===== src/rtl/branch_resolve_unit.sv =====
// Branch resolve unit: in-order queue of fetch predictions, retired against execute
// outcomes, producing PHT counter updates and a one-cycle flush/redirect on mispredict.
module branch_resolve_unit #(
    parameter int PC_W  = 32,
    parameter int DEPTH = 4,
    parameter int IDX_W = 6
) (
    input  logic             clk,
    input  logic             reset,
    input  logic             pred_valid,
    input  logic [PC_W-1:0]  pred_pc,
    input  logic             pred_taken,
    input  logic [1:0]       pred_ctr,
    output logic             pred_ready,
    input  logic             res_valid,
    input  logic             res_taken,
    input  logic [PC_W-1:0]  res_target,
    output logic             upd_valid,
    output logic [IDX_W-1:0] upd_idx,
    output logic [1:0]       upd_ctr,
    output logic             flush,
    output logic [PC_W-1:0]  redirect_pc,
    output logic [15:0]      mispredict_cnt,
    output logic             err_underflow
);
    localparam int PTR_W = $clog2(DEPTH);
    localparam logic [PTR_W:0] FULL = (PTR_W+1)'(DEPTH);

    typedef enum logic {RUN, FLUSH} state_t;

    typedef struct packed {
        logic [PC_W-1:0] pc;
        logic            taken;
        logic [1:0]      ctr;
    } entry_t;

    state_t           state;
    entry_t           q [DEPTH];
    logic [PTR_W-1:0] head, tail;
    logic [PTR_W:0]   count;
    entry_t           head_e;
    logic             push, pop, mispred;

    // Counter encoding runs ST=00 .. SNT=11, so taken decrements and not-taken increments.
    function automatic logic [1:0] next_ctr(input logic [1:0] c, input logic t);
        if (t) return (c == 2'b00) ? 2'b00 : c - 2'b01;
        else   return (c == 2'b11) ? 2'b11 : c + 2'b01;
    endfunction

    assign pred_ready = reset && state == RUN && count != FULL;
    assign head_e     = q[head];
    assign pop        = res_valid && count != '0 && state == RUN;
    assign mispred    = pop && (res_taken != head_e.taken);
    // A mispredict squashes any same-cycle push as wrong-path.
    assign push       = pred_valid && pred_ready && !mispred;

    always_ff @(posedge clk) begin
        if (push) q[tail] <= '{pc: pred_pc, taken: pred_taken, ctr: pred_ctr};
    end

    always_ff @(posedge clk) begin
        if (!reset) begin
            state          <= RUN;
            head           <= '0;
            tail           <= '0;
            count          <= '0;
            upd_valid      <= 1'b0;
            upd_idx        <= '0;
            upd_ctr        <= '0;
            flush          <= 1'b0;
            redirect_pc    <= '0;
            mispredict_cnt <= '0;
            err_underflow  <= 1'b0;
        end else begin
            upd_valid <= 1'b0;
            flush     <= 1'b0;
            if (state == FLUSH) state <= RUN;

            if (pop) begin
                upd_valid <= 1'b1;
                upd_idx   <= head_e.pc[IDX_W+1:2];
                upd_ctr   <= next_ctr(head_e.ctr, res_taken);
            end

            if (mispred) begin
                flush       <= 1'b1;
                redirect_pc <= res_taken ? res_target : head_e.pc + PC_W'(4);
                head        <= '0;
                tail        <= '0;
                count       <= '0;
                state       <= FLUSH;
                if (mispredict_cnt != 16'hFFFF) mispredict_cnt <= mispredict_cnt + 16'd1;
            end else begin
                if (push) tail <= tail + PTR_W'(1);
                if (pop)  head <= head + PTR_W'(1);
                if (push && !pop)      count <= count + (PTR_W+1)'(1);
                else if (pop && !push) count <= count - (PTR_W+1)'(1);
            end

            if (res_valid && state == RUN && count == '0) err_underflow <= 1'b1;
        end
    end
endmodule


===== config.mk =====
export PLATFORM = asap7
export DESIGN_NAME = branch_resolve_unit
export DESIGN_NICKNAME = d
export VERILOG_FILES = /design/src/rtl/branch_resolve_unit.sv
export SDC_FILE = /design/constraint.sdc
export NUM_CORES = 1
export LEC_CHECK = 0
export BUFFER_PORTS_ARGS = -buffer_cell BUFx2_ASAP7_75t_R
export CORE_MARGIN = 1
export CORE_UTILIZATION = 45
export CORNER = TC
export CTS_CLUSTER_DIAMETER = 30
export DETAILED_ROUTE_END_ITERATION = 10
export PLACE_DENSITY = 0.7
export SKIP_LAST_GASP = 1
export SLEW_MARGIN = 20
export SYNTH_ARGS = -nofsm -noshare
export SYNTH_HDL_FRONTEND = slang
export SYNTH_SLANG_ARGS = --single-unit

===== constraint.sdc =====
# times in ps, capacitances in fF
create_clock -name clk -period 530 [get_ports clk]
set_clock_uncertainty 20 [all_clocks]
set_input_delay 53 -clock clk [delete_from_list [all_inputs] [get_ports clk]]
set_output_delay 53 -clock clk [all_outputs]
set_load 2 [all_outputs]

==> results of run 1 <==
## timing repair
action	CTS	global route
hold endpoints to repair	173	2
setup endpoints to repair	0	1
hold buffers	213	2
resized for setup	0	1
## report_power, final
part / internal (uW) / switching [uW]
Sequential: 735 / 95.5
Clock: 201 / 162
Combinational: 481 / 386
Total: 1420 / 644
## registers in the layout (all words and copies together), names as in the netlist, named ones only
register        cells
count               3
err_underflow       1
head                2
mispredict_cnt     16
q                 140
redirect_pc        32
state               1
tail                2
upd_ctr             2
upd_idx             6
upd_valid           1
## logic make-up (layout without fill, tap and decap cells)
kind of cell / count (synthesis) / after routing
and+or+nand+nor: 354 / 355
adders and majority gates: 2 / 2
AOI/OAI and AO/OA: 317 / 317
buffers and inverters: 205 / 537
DFF: 208 / 208
xor gates and xnor gates: 27 / 27
## final cells by class
| class | count | area [um^2] |
|---|---|---|
| clock inverter | 1 | 0.0729 |
| inverter | 130 | 5.72 |
| multi-input combinational | 701 | 70.5 |
| clock buffer | 45 | 5.96 |
| tap | 130 | 3.79 |
| timing repair buffer | 361 | 26.8 |
| fill | 1603 | 138 |
| sequential | 208 | 60.7 |
## worst paths after layout
check / end / startpoint
worst max-delay path: redirect_pc[31]$_SDFFE_PN0P_ / flop
worst min-delay path: mispredict_cnt[14]$_SDFFE_PN0P_ / reset
worst max register to register: redirect_pc[31]$_SDFFE_PN0P_ / flop
worst min register to register: redirect_pc[4]$_SDFFE_PN0P_ / redirect_pc[4]$_SDFFE_PN0P_
## routing by layer
layer  share of wire [%]  wire length, um  vias up
M3                    46             1410      541
M7                     0                0        -
M2                    42             1290     5879
M6                     0                0        0
M1                     -                -     4389
M4                   9.3              287       81
M5                   2.7               84        0
## cell usage after synthesis (3+ instances only)
| cell type | n | share of area (%) |
|---|---|---|
| BUFx3 | 14 | 0.86 |
| OA21x2 | 58 | 4.1 |
| BUFx2 | 52 | 2.6 |
| DFFHQNx1 | 208 | 42 |
| AND4x1 | 3 | 0.21 |
| AO21x1 | 124 | 7.6 |
| NOR2x1 | 52 | 3.2 |
| NOR3x1 | 3 | 0.34 |
| XNOR2x2 | 15 | 1.7 |
| BUFx12f | 3 | 0.55 |
| OR4x1 | 6 | 0.43 |
| OAI21x1 | 19 | 1.5 |
| AO221x1 | 3 | 0.31 |
| AO32x1 | 9 | 0.73 |
| OR3x1 | 17 | 1.0 |
| AND2x2 | 20 | 1.2 |
| NAND2x1 | 127 | 7.8 |
| OR2x2 | 31 | 1.9 |
| XOR2x2 | 9 | 1.0 |
| INVx1 | 129 | 3.9 |
| OA211x2 | 74 | 6.0 |
| AO222x2 | 12 | 1.5 |
| OA222x2 | 6 | 0.73 |
| AND3x1 | 87 | 5.3 |
| AOI21x1 | 6 | 0.49 |
| BUFx4f | 4 | 0.33 |
## worst max-delay path, cell delays in order (launching register included)
cell      delay (ps)
DFFHQNx3          73
BUFx6f            36
BUFx6f            47
OR2x2             38
OAI21x1            8
AO21x1            37
AND4x1            42
AND4x2            46
AND4x1            38
XOR2x1            24
AO222x2           27
BUFx2             19
## stage by stage
stage / power (uW) / util [%] / instances / hold slack (ps) / instance area [um^2]
floorplan: 1530 / - / 1113 / 30.5 / 143
global placement: 1630 / 48.6 / 1314 / 31.8 / 152
detailed placement: 1640 / 48.6 / 1314 / 32.3 / 152
CTS: 2060 / 55.6 / 1573 / 0.0877 / 173
global route: 2130 / 55.6 / 1576 / 0.0452 / 174
finish: 2060 / 55.6 / 1576 / 3.56 / 174
==> results_dict.tcl, run 1 <==
set metrics [dict create \
    ys_seq_area_share_pct 42.3 \
    syn_nets 1185 \
    finalMaxSlewViolations 0 \
    gr-usage-m3_pct 18.2 \
    max_slew_margin_pct 46.6 \
    grtUsagem2_pct 23.3 \
    vias_per_cell 6.91 \
    finalSetupViolCount 0 \
    total_leakage_power_uw 0.159 \
    ioPinCount 132 \
    grt_overflow 0 \
    grt_max_degree 71 \
    dr.pass1.iters 4 \
    grt.busiest_layer "M2" \
    core_um2 312 \
    final_cell_mix "BUFx2 (360), DFFHQNx1 (207), INVx1 (128)" \
    place_hpwl_mm 2.00 \
    die_area_um2 394 \
    cap_violations 0 \
    syn-instance-count 1113 \
    start_util_pct 45.9 \
    drive_gt1_share_pct 44.5 \
    synth_compound_area_share_pct 23.7 \
    ant_nets 0 \
    synth-seq-cells 208 \
    whs_path_depth 3 \
    final_nets 1499 \
    drtIter0Drc 266 \
    ys.flop_type "DFFHQNx1" \
    endpoint_kind "flop" \
    synth_cell_types 43 \
    start_kind "flop" \
    period_share_pct 96.0 \
    io_buffer_count 131 \
    cts_tree "done" \
    wire_per_inst_um 1.95 \
    status "complete, no violations" \
    fin_tns_setup_ps 0 \
    grt_pass1_wl_mm 4.84 \
    gp_congestion 0.557 \
    use_m4_pct 1.94 \
    cts_buffers 25 \
    worstRegToRegCells 11 \
    numClockSinks 208 \
    layout_commonest_cell "BUFx2" \
    fp.dieH_um 19.8 \
    timing.fmax_mhz 1970 \
    num_vias 10900 \
    synth_comb_area_leader "compound AO/OA/AOI/OAI gates" \
    wl_mm 3.07 \
    vdd_drop_max_uv 3170 \
    hold_viol 0 \
    synthesis.area_um2 143 \
    tightest_slew_ps 171 \
    grt_pass1_vias 9874 \
    place_ws_ps 15.7 \
    cts_buffer_depth 3 \
    grt_util_all_layers_pct 9.32 \
    worstPathRequired_ps 591 \
    synth-simple-area-share_pct 22.2 \
    cts.htree.levels 1 \
    rsz0062_at_grt "no" \
    holdCritPathClass "input pin to flop" \
    die_w_um 19.8 \
    path_class "flop to flop" \
    root_buffer "BUFx4" \
    num_rows 65 \
    async_reset_ff_share_pct 0 \
    critical_path_arrival_ps 570 \
    yosys.area_share.xor_xnor_pct 3.05 \
    min_period_ps 509 \
    crit_fanout 48 \
    diodes 0 \
    worst-r2r-setup-slack_ps 21 \
    syn_avg_cell_area_um2 0.129 \
    synth_fa_ha_area_share_pct 0.183 \
    postCtsSetupBuffers 0 \
    drcViolationCount 0 \
    synthToLayoutAreaGrowth_pct 21.1 \
    fin_ws_ps 21.3 \
    clk_pin_slew_worst_paths_ps 16 \
    clk_latency_ps 97 \
    p_per_area_mw_per_mm2 11900 \
    yosys_warnings 1 \
]
Power figures use the tool's default switching activity.
==> inputs of run 2 (changes only) <==
CTS_CLUSTER_DIAMETER = 10   (was 30)
RECOVER_POWER = 50   (was default)
==> results_dict.tcl, run 2 (synthesis results as in run 1) <==
set metrics [dict create \
    start_util_pct 45.9 \
    largest_reg_flops 140 \
    hold_viol 0 \
    place_hpwl_mm 2.00 \
    io_buffer_count 131 \
    endpoint_kind "flop" \
    stdcell_count 1576 \
    critical_path_arrival_ps 574 \
    vias_per_cell 6.94 \
    cts_tree "done" \
    wl_mm 3.08 \
    whs_path_depth 3 \
    final_nets 1499 \
    grt_max_degree 71 \
    p_total_uw 2060 \
    synthToLayoutAreaGrowth_pct 21.1 \
    path_class "flop to flop" \
    die_area_um2 394 \
    cts_buffer_depth 3 \
    finalSetupViolCount 0 \
    worstRegToRegCells 11 \
    status "complete, no violations" \
    wl_m3_mm 1.41 \
    m2Wirelength_mm 1.28 \
    fin_tns_setup_ps 0 \
    clk_pin_slew_worst_paths_ps 16 \
    max_slew_margin_pct 47.2 \
    fin_ws_ps 16.7 \
    ant_nets 0 \
    numClockSinks 208 \
    crit_fanout 48 \
    vdd_drop_max_uv 3190 \
    top_register "q" \
    diodes 0 \
    core_um2 312 \
    p_per_area_mw_per_mm2 11900 \
    drtIter0Drc 266 \
    final.fill_count 1604 \
    postCtsSetupBuffers 0 \
    final_cell_mix "BUFx2 (362), DFFHQNx1 (207), INVx1 (128)" \
    clk_latency_ps 98 \
    place_ws_ps 15.7 \
    timing.fmax_mhz 1950 \
    gp_congestion 0.557 \
    layout_commonest_cell "BUFx2" \
    final_util_pct 55.6 \
    min_period_ps 513 \
    dr.pass1.iters 4 \
    multi_input_area_um2 70.5 \
    period_share_pct 96.8 \
    cts.htree.levels 1 \
    drcViolationCount 0 \
    worstPathRequired_ps 591 \
    tightest_slew_ps 169 \
    drive_gt1_share_pct 44.5 \
    ioPinCount 132 \
    rsz0062_at_grt "no" \
    top_regs "q (140), redirect_pc (32), mispredict_cnt (16)" \
    root_buffer "BUFx4" \
    wire_per_inst_um 1.95 \
    cts_buffers 25 \
    grt_util_all_layers_pct 9.32 \
    grt_pass1_vias 9874 \
    grt_overflow 0 \
    num_rows 65 \
    start_kind "flop" \
    dp_cells 1314 \
    seqCellArea_um2 60.7 \
    finalMaxSlewViolations 0 \
    cap_violations 0 \
    dr_wl_m4_um 295 \
    die_w_um 19.8 \
    fp.dieH_um 19.8 \
    total_leakage_power_uw 0.159 \
    num_vias 10900 \
    grt_pass1_wl_mm 4.84 \
    holdCritPathClass "input pin to flop" \
]
[run 2: changes by cell type in the layout (fill, tap and decap cells not counted)]
cell,previous run,this run
BUFx2,360,362
BUFx3,10,8
[run 2: layout make-up]
type | instances | area share, %
Clock inverter | 1 | 0.0420
Tap cell | 130 | 2.19
Clock buffer | 45 | 3.44
Sequential cell | 208 | 35.0
Timing Repair Buffer | 361 | 15.4
Multi-Input combinational cell | 701 | 40.6
Inverter | 130 | 3.29
[run 2: through the flow]
step                      cell area, um^2  hold WS [ps]
final                                 173          3.71
after global routing                  173        0.0452
after CTS                             173        0.0877
after detailed placement              152          32.3
after global placement                152          31.8
after floorplan                       143          30.5
[run 2: final timing paths]
kind              slack [ps]                         from                              end
setup reg to reg          17                         flop     redirect_pc[31]$_SDFFE_PN0P_
hold / removal             4                        reset  mispredict_cnt[14]$_SDFFE_PN0P_
setup / recovery          17                         flop     redirect_pc[31]$_SDFFE_PN0P_
hold reg to reg           33  redirect_pc[4]$_SDFFE_PN0P_      redirect_pc[4]$_SDFFE_PN0P_
[run 2: metal layers]
layer	global-route usage, %	share of wire [%]
M7	0	0
M6	0	0
M2	23.3	42
M4	1.94	9.6
M3	18.2	46
M5	1.94	2.8
[run 2: worst max-delay path: stages, from the launching register on]
cell	delay [ps]
DFFHQNx3	73
BUFx6f	35
BUFx6f	48
OR2x2	38
OAI21x1	8
AO21x1	37
AND4x1	42
AND4x2	46
AND4x1	38
XOR2x1	24
AO222x2	27
BUFx2	19
[run 2: where the power goes]
part | switching (uW) | internal [uW]
Sequential | 95.5 | 735
Combinational | 387 | 481
Clock | 163 | 201
[run 2: what timing repair did]
| action | in CTS | in global routing |
|---|---|---|
| endpoints found under the hold margin | 173 | 2 |
| endpoints found under the setup margin | 0 | 1 |
| hold buffers | 213 | 2 |
| resized for setup | 0 | 1 |
==> inputs of run 3 (changes only) <==
CAP_MARGIN = 20   (was default)
PLACE_DENSITY = 0.72   (was 0.7)
SLEW_MARGIN = default   (was 20)
clock period = 430 ps   (was 530 ps; I/O delays follow)
==> results_dict.tcl, run 3 (synthesis results as in run 1) <==
set metrics [dict create \
    grt_pass1_vias 10200 \
    start_kind "flop" \
    crit_fanout 8 \
    hold_viol 0 \
    critical_path_arrival_ps 492 \
    use_m4_pct 2.02 \
    fin_area_um2 183 \
    placedInstanceArea_um2 157 \
    finalSetupViolCount 3 \
    cts_buffers 25 \
    gp_congestion 0.552 \
    crit_chain "BUFx6f -> BUFx12f -> BUFx3 -> NAND2x1 -> OA211x2 -> OA222x2 -> AND3x4 -> AND4x2 -> AND4x1 -> XOR2x1 -> AO222x2" \
    wire_per_inst_um 1.96 \
    max_slew_margin_pct 61.5 \
    cts_tree "done" \
    clk_pin_slew_worst_paths_ps 16 \
    rsz0062_at_grt "yes" \
    fin_ws_ps -2.59 \
    critPathMaxStageDelay_ps 84 \
    io_buffer_count 131 \
    layout_commonest_cell "BUFx2" \
    start_util_pct 45.9 \
    total_leakage_power_uw 0.180 \
    final_cell_mix "BUFx2 (363), DFFHQNx1 (207), INVx1 (128)" \
    top_register "q" \
    synthToLayoutAreaGrowth_pct 28.1 \
    final.fill_count 1565 \
    grt_max_degree 71 \
    ant_nets 0 \
    wl_mm 3.24 \
    diodes 0 \
    drive_gt1_share_pct 48.0 \
    fp.dieH_um 19.8 \
    vdd_drop_max_uv 3420 \
    vias_per_cell 6.80 \
    worstPathRequired_ps 489 \
    period_share_pct 101 \
    num_rows 65 \
    grt.busiest_layer "M2" \
    tightest_slew_ps 123 \
    dp_cells 1367 \
    final_nets 1579 \
    grt_util_all_layers_pct 9.54 \
    root_buffer "BUFx4" \
    clk_latency_ps 99 \
    die_area_um2 394 \
    die_w_um 19.8 \
    slowest_stage "DFFHQNx3" \
    p_per_area_mw_per_mm2 14400 \
    top_regs "q (140), redirect_pc (32), mispredict_cnt (16)" \
    cap_violations 0 \
    drcViolationCount 0 \
    stdcell_count 1656 \
    gr-usage-m3_pct 18.8 \
    core_um2 312 \
    num_vias 11300 \
    place_hpwl_mm 2.12 \
    worst-r2r-setup-slack_ps -3 \
    numClockSinks 208 \
    grtUsagem2_pct 23.6 \
    min_period_ps 433 \
    ioPinCount 132 \
    cts.htree.levels 1 \
    path_class "flop to flop" \
    holdCritPathClass "input pin to flop" \
    drtIter0Drc 282 \
    endpoint_kind "flop" \
    timing.fmax_mhz 2310 \
    grt_overflow 0 \
    violations "negative setup slack" \
    dr.pass1.iters 6 \
    grt_pass1_wl_mm 4.96 \
    finalMaxSlewViolations 0 \
    cts_buffer_depth 3 \
    status "finished, violations left" \
    largest_reg_flops 140 \
]
[run 3: area by class of cell]
class / instances / area, um^2 / share of cell area (%)
Tap cell: 130 / 3.79 / 2.07
Timing Repair Buffer: 442 / 35.7 / 19.5
Clock inverter: 2 / 0.146 / 0.0795
Sequential cell: 208 / 60.7 / 33.1
Multi-Input combinational cell: 700 / 71.1 / 38.8
Clock buffer: 44 / 6.20 / 3.38
Inverter: 130 / 5.77 / 3.15
[run 3: power by group]
group          switching, uW  internal, uW  total [uW]
combinational            496           656        1150
sequential               121           905        1030
clock                    204           263         467
total                    820          1820        2640
[run 3: what timing repair did]
item,4_1_cts,5_1_grt
setup buffers,0,15
gates resized for setup,5,34
hold buffers,218,4
endpoints found under the hold margin,192,5
pin swaps,0,15
endpoints found under the setup margin,5,90
gates cloned,0,6
[run 3: metrics by stage]
step                worst slack (ps)  power, uW  util [%]  setup TNS (ps)  hold slack, ps
finish                         -2.59       2640      58.8           -5.24            3.83
global route                   -10.1       2730      58.8           -55.8          -0.126
CTS                            -1.47       2610      57.5           -1.47           0.362
detailed placement             -8.93       2110      50.3           -9.24            32.8
global placement               -5.19       2100      50.3           -5.19            32.0
floorplan                       27.5       1880         -               0            30.5
[run 3: worst paths after layout]
| kind | endpoint | start | cells past startpoint |
|---|---|---|---|
| hold / removal | redirect_pc[29]$_SDFFE_PN0P_ | res_target[29] | 5 |
| hold reg to reg | redirect_pc[21]$_SDFFE_PN0P_ | redirect_pc[21]$_SDFFE_PN0P_ | 1 |
| setup / recovery | redirect_pc[31]$_SDFFE_PN0P_ | flop | 11 |
| setup reg to reg | redirect_pc[31]$_SDFFE_PN0P_ | flop | 11 |
[run 3: critical path: cells and delay by family (launching register included)]
family / cells / cell delay [ps]
AOI/OAI and AO/OA: 3 / 92
DFF: 1 / 84
buffers and inverters: 3 / 70
xor gates and xnor gates: 1 / 23
and+or+nand+nor: 4 / 119
[run 3: per-layer routing]
metal	wire, um	part of all wire [%]
M2	1330	41
M3	1500	46
M4	325	10
M5	84	2.6
M6	0	0
M7	0	0
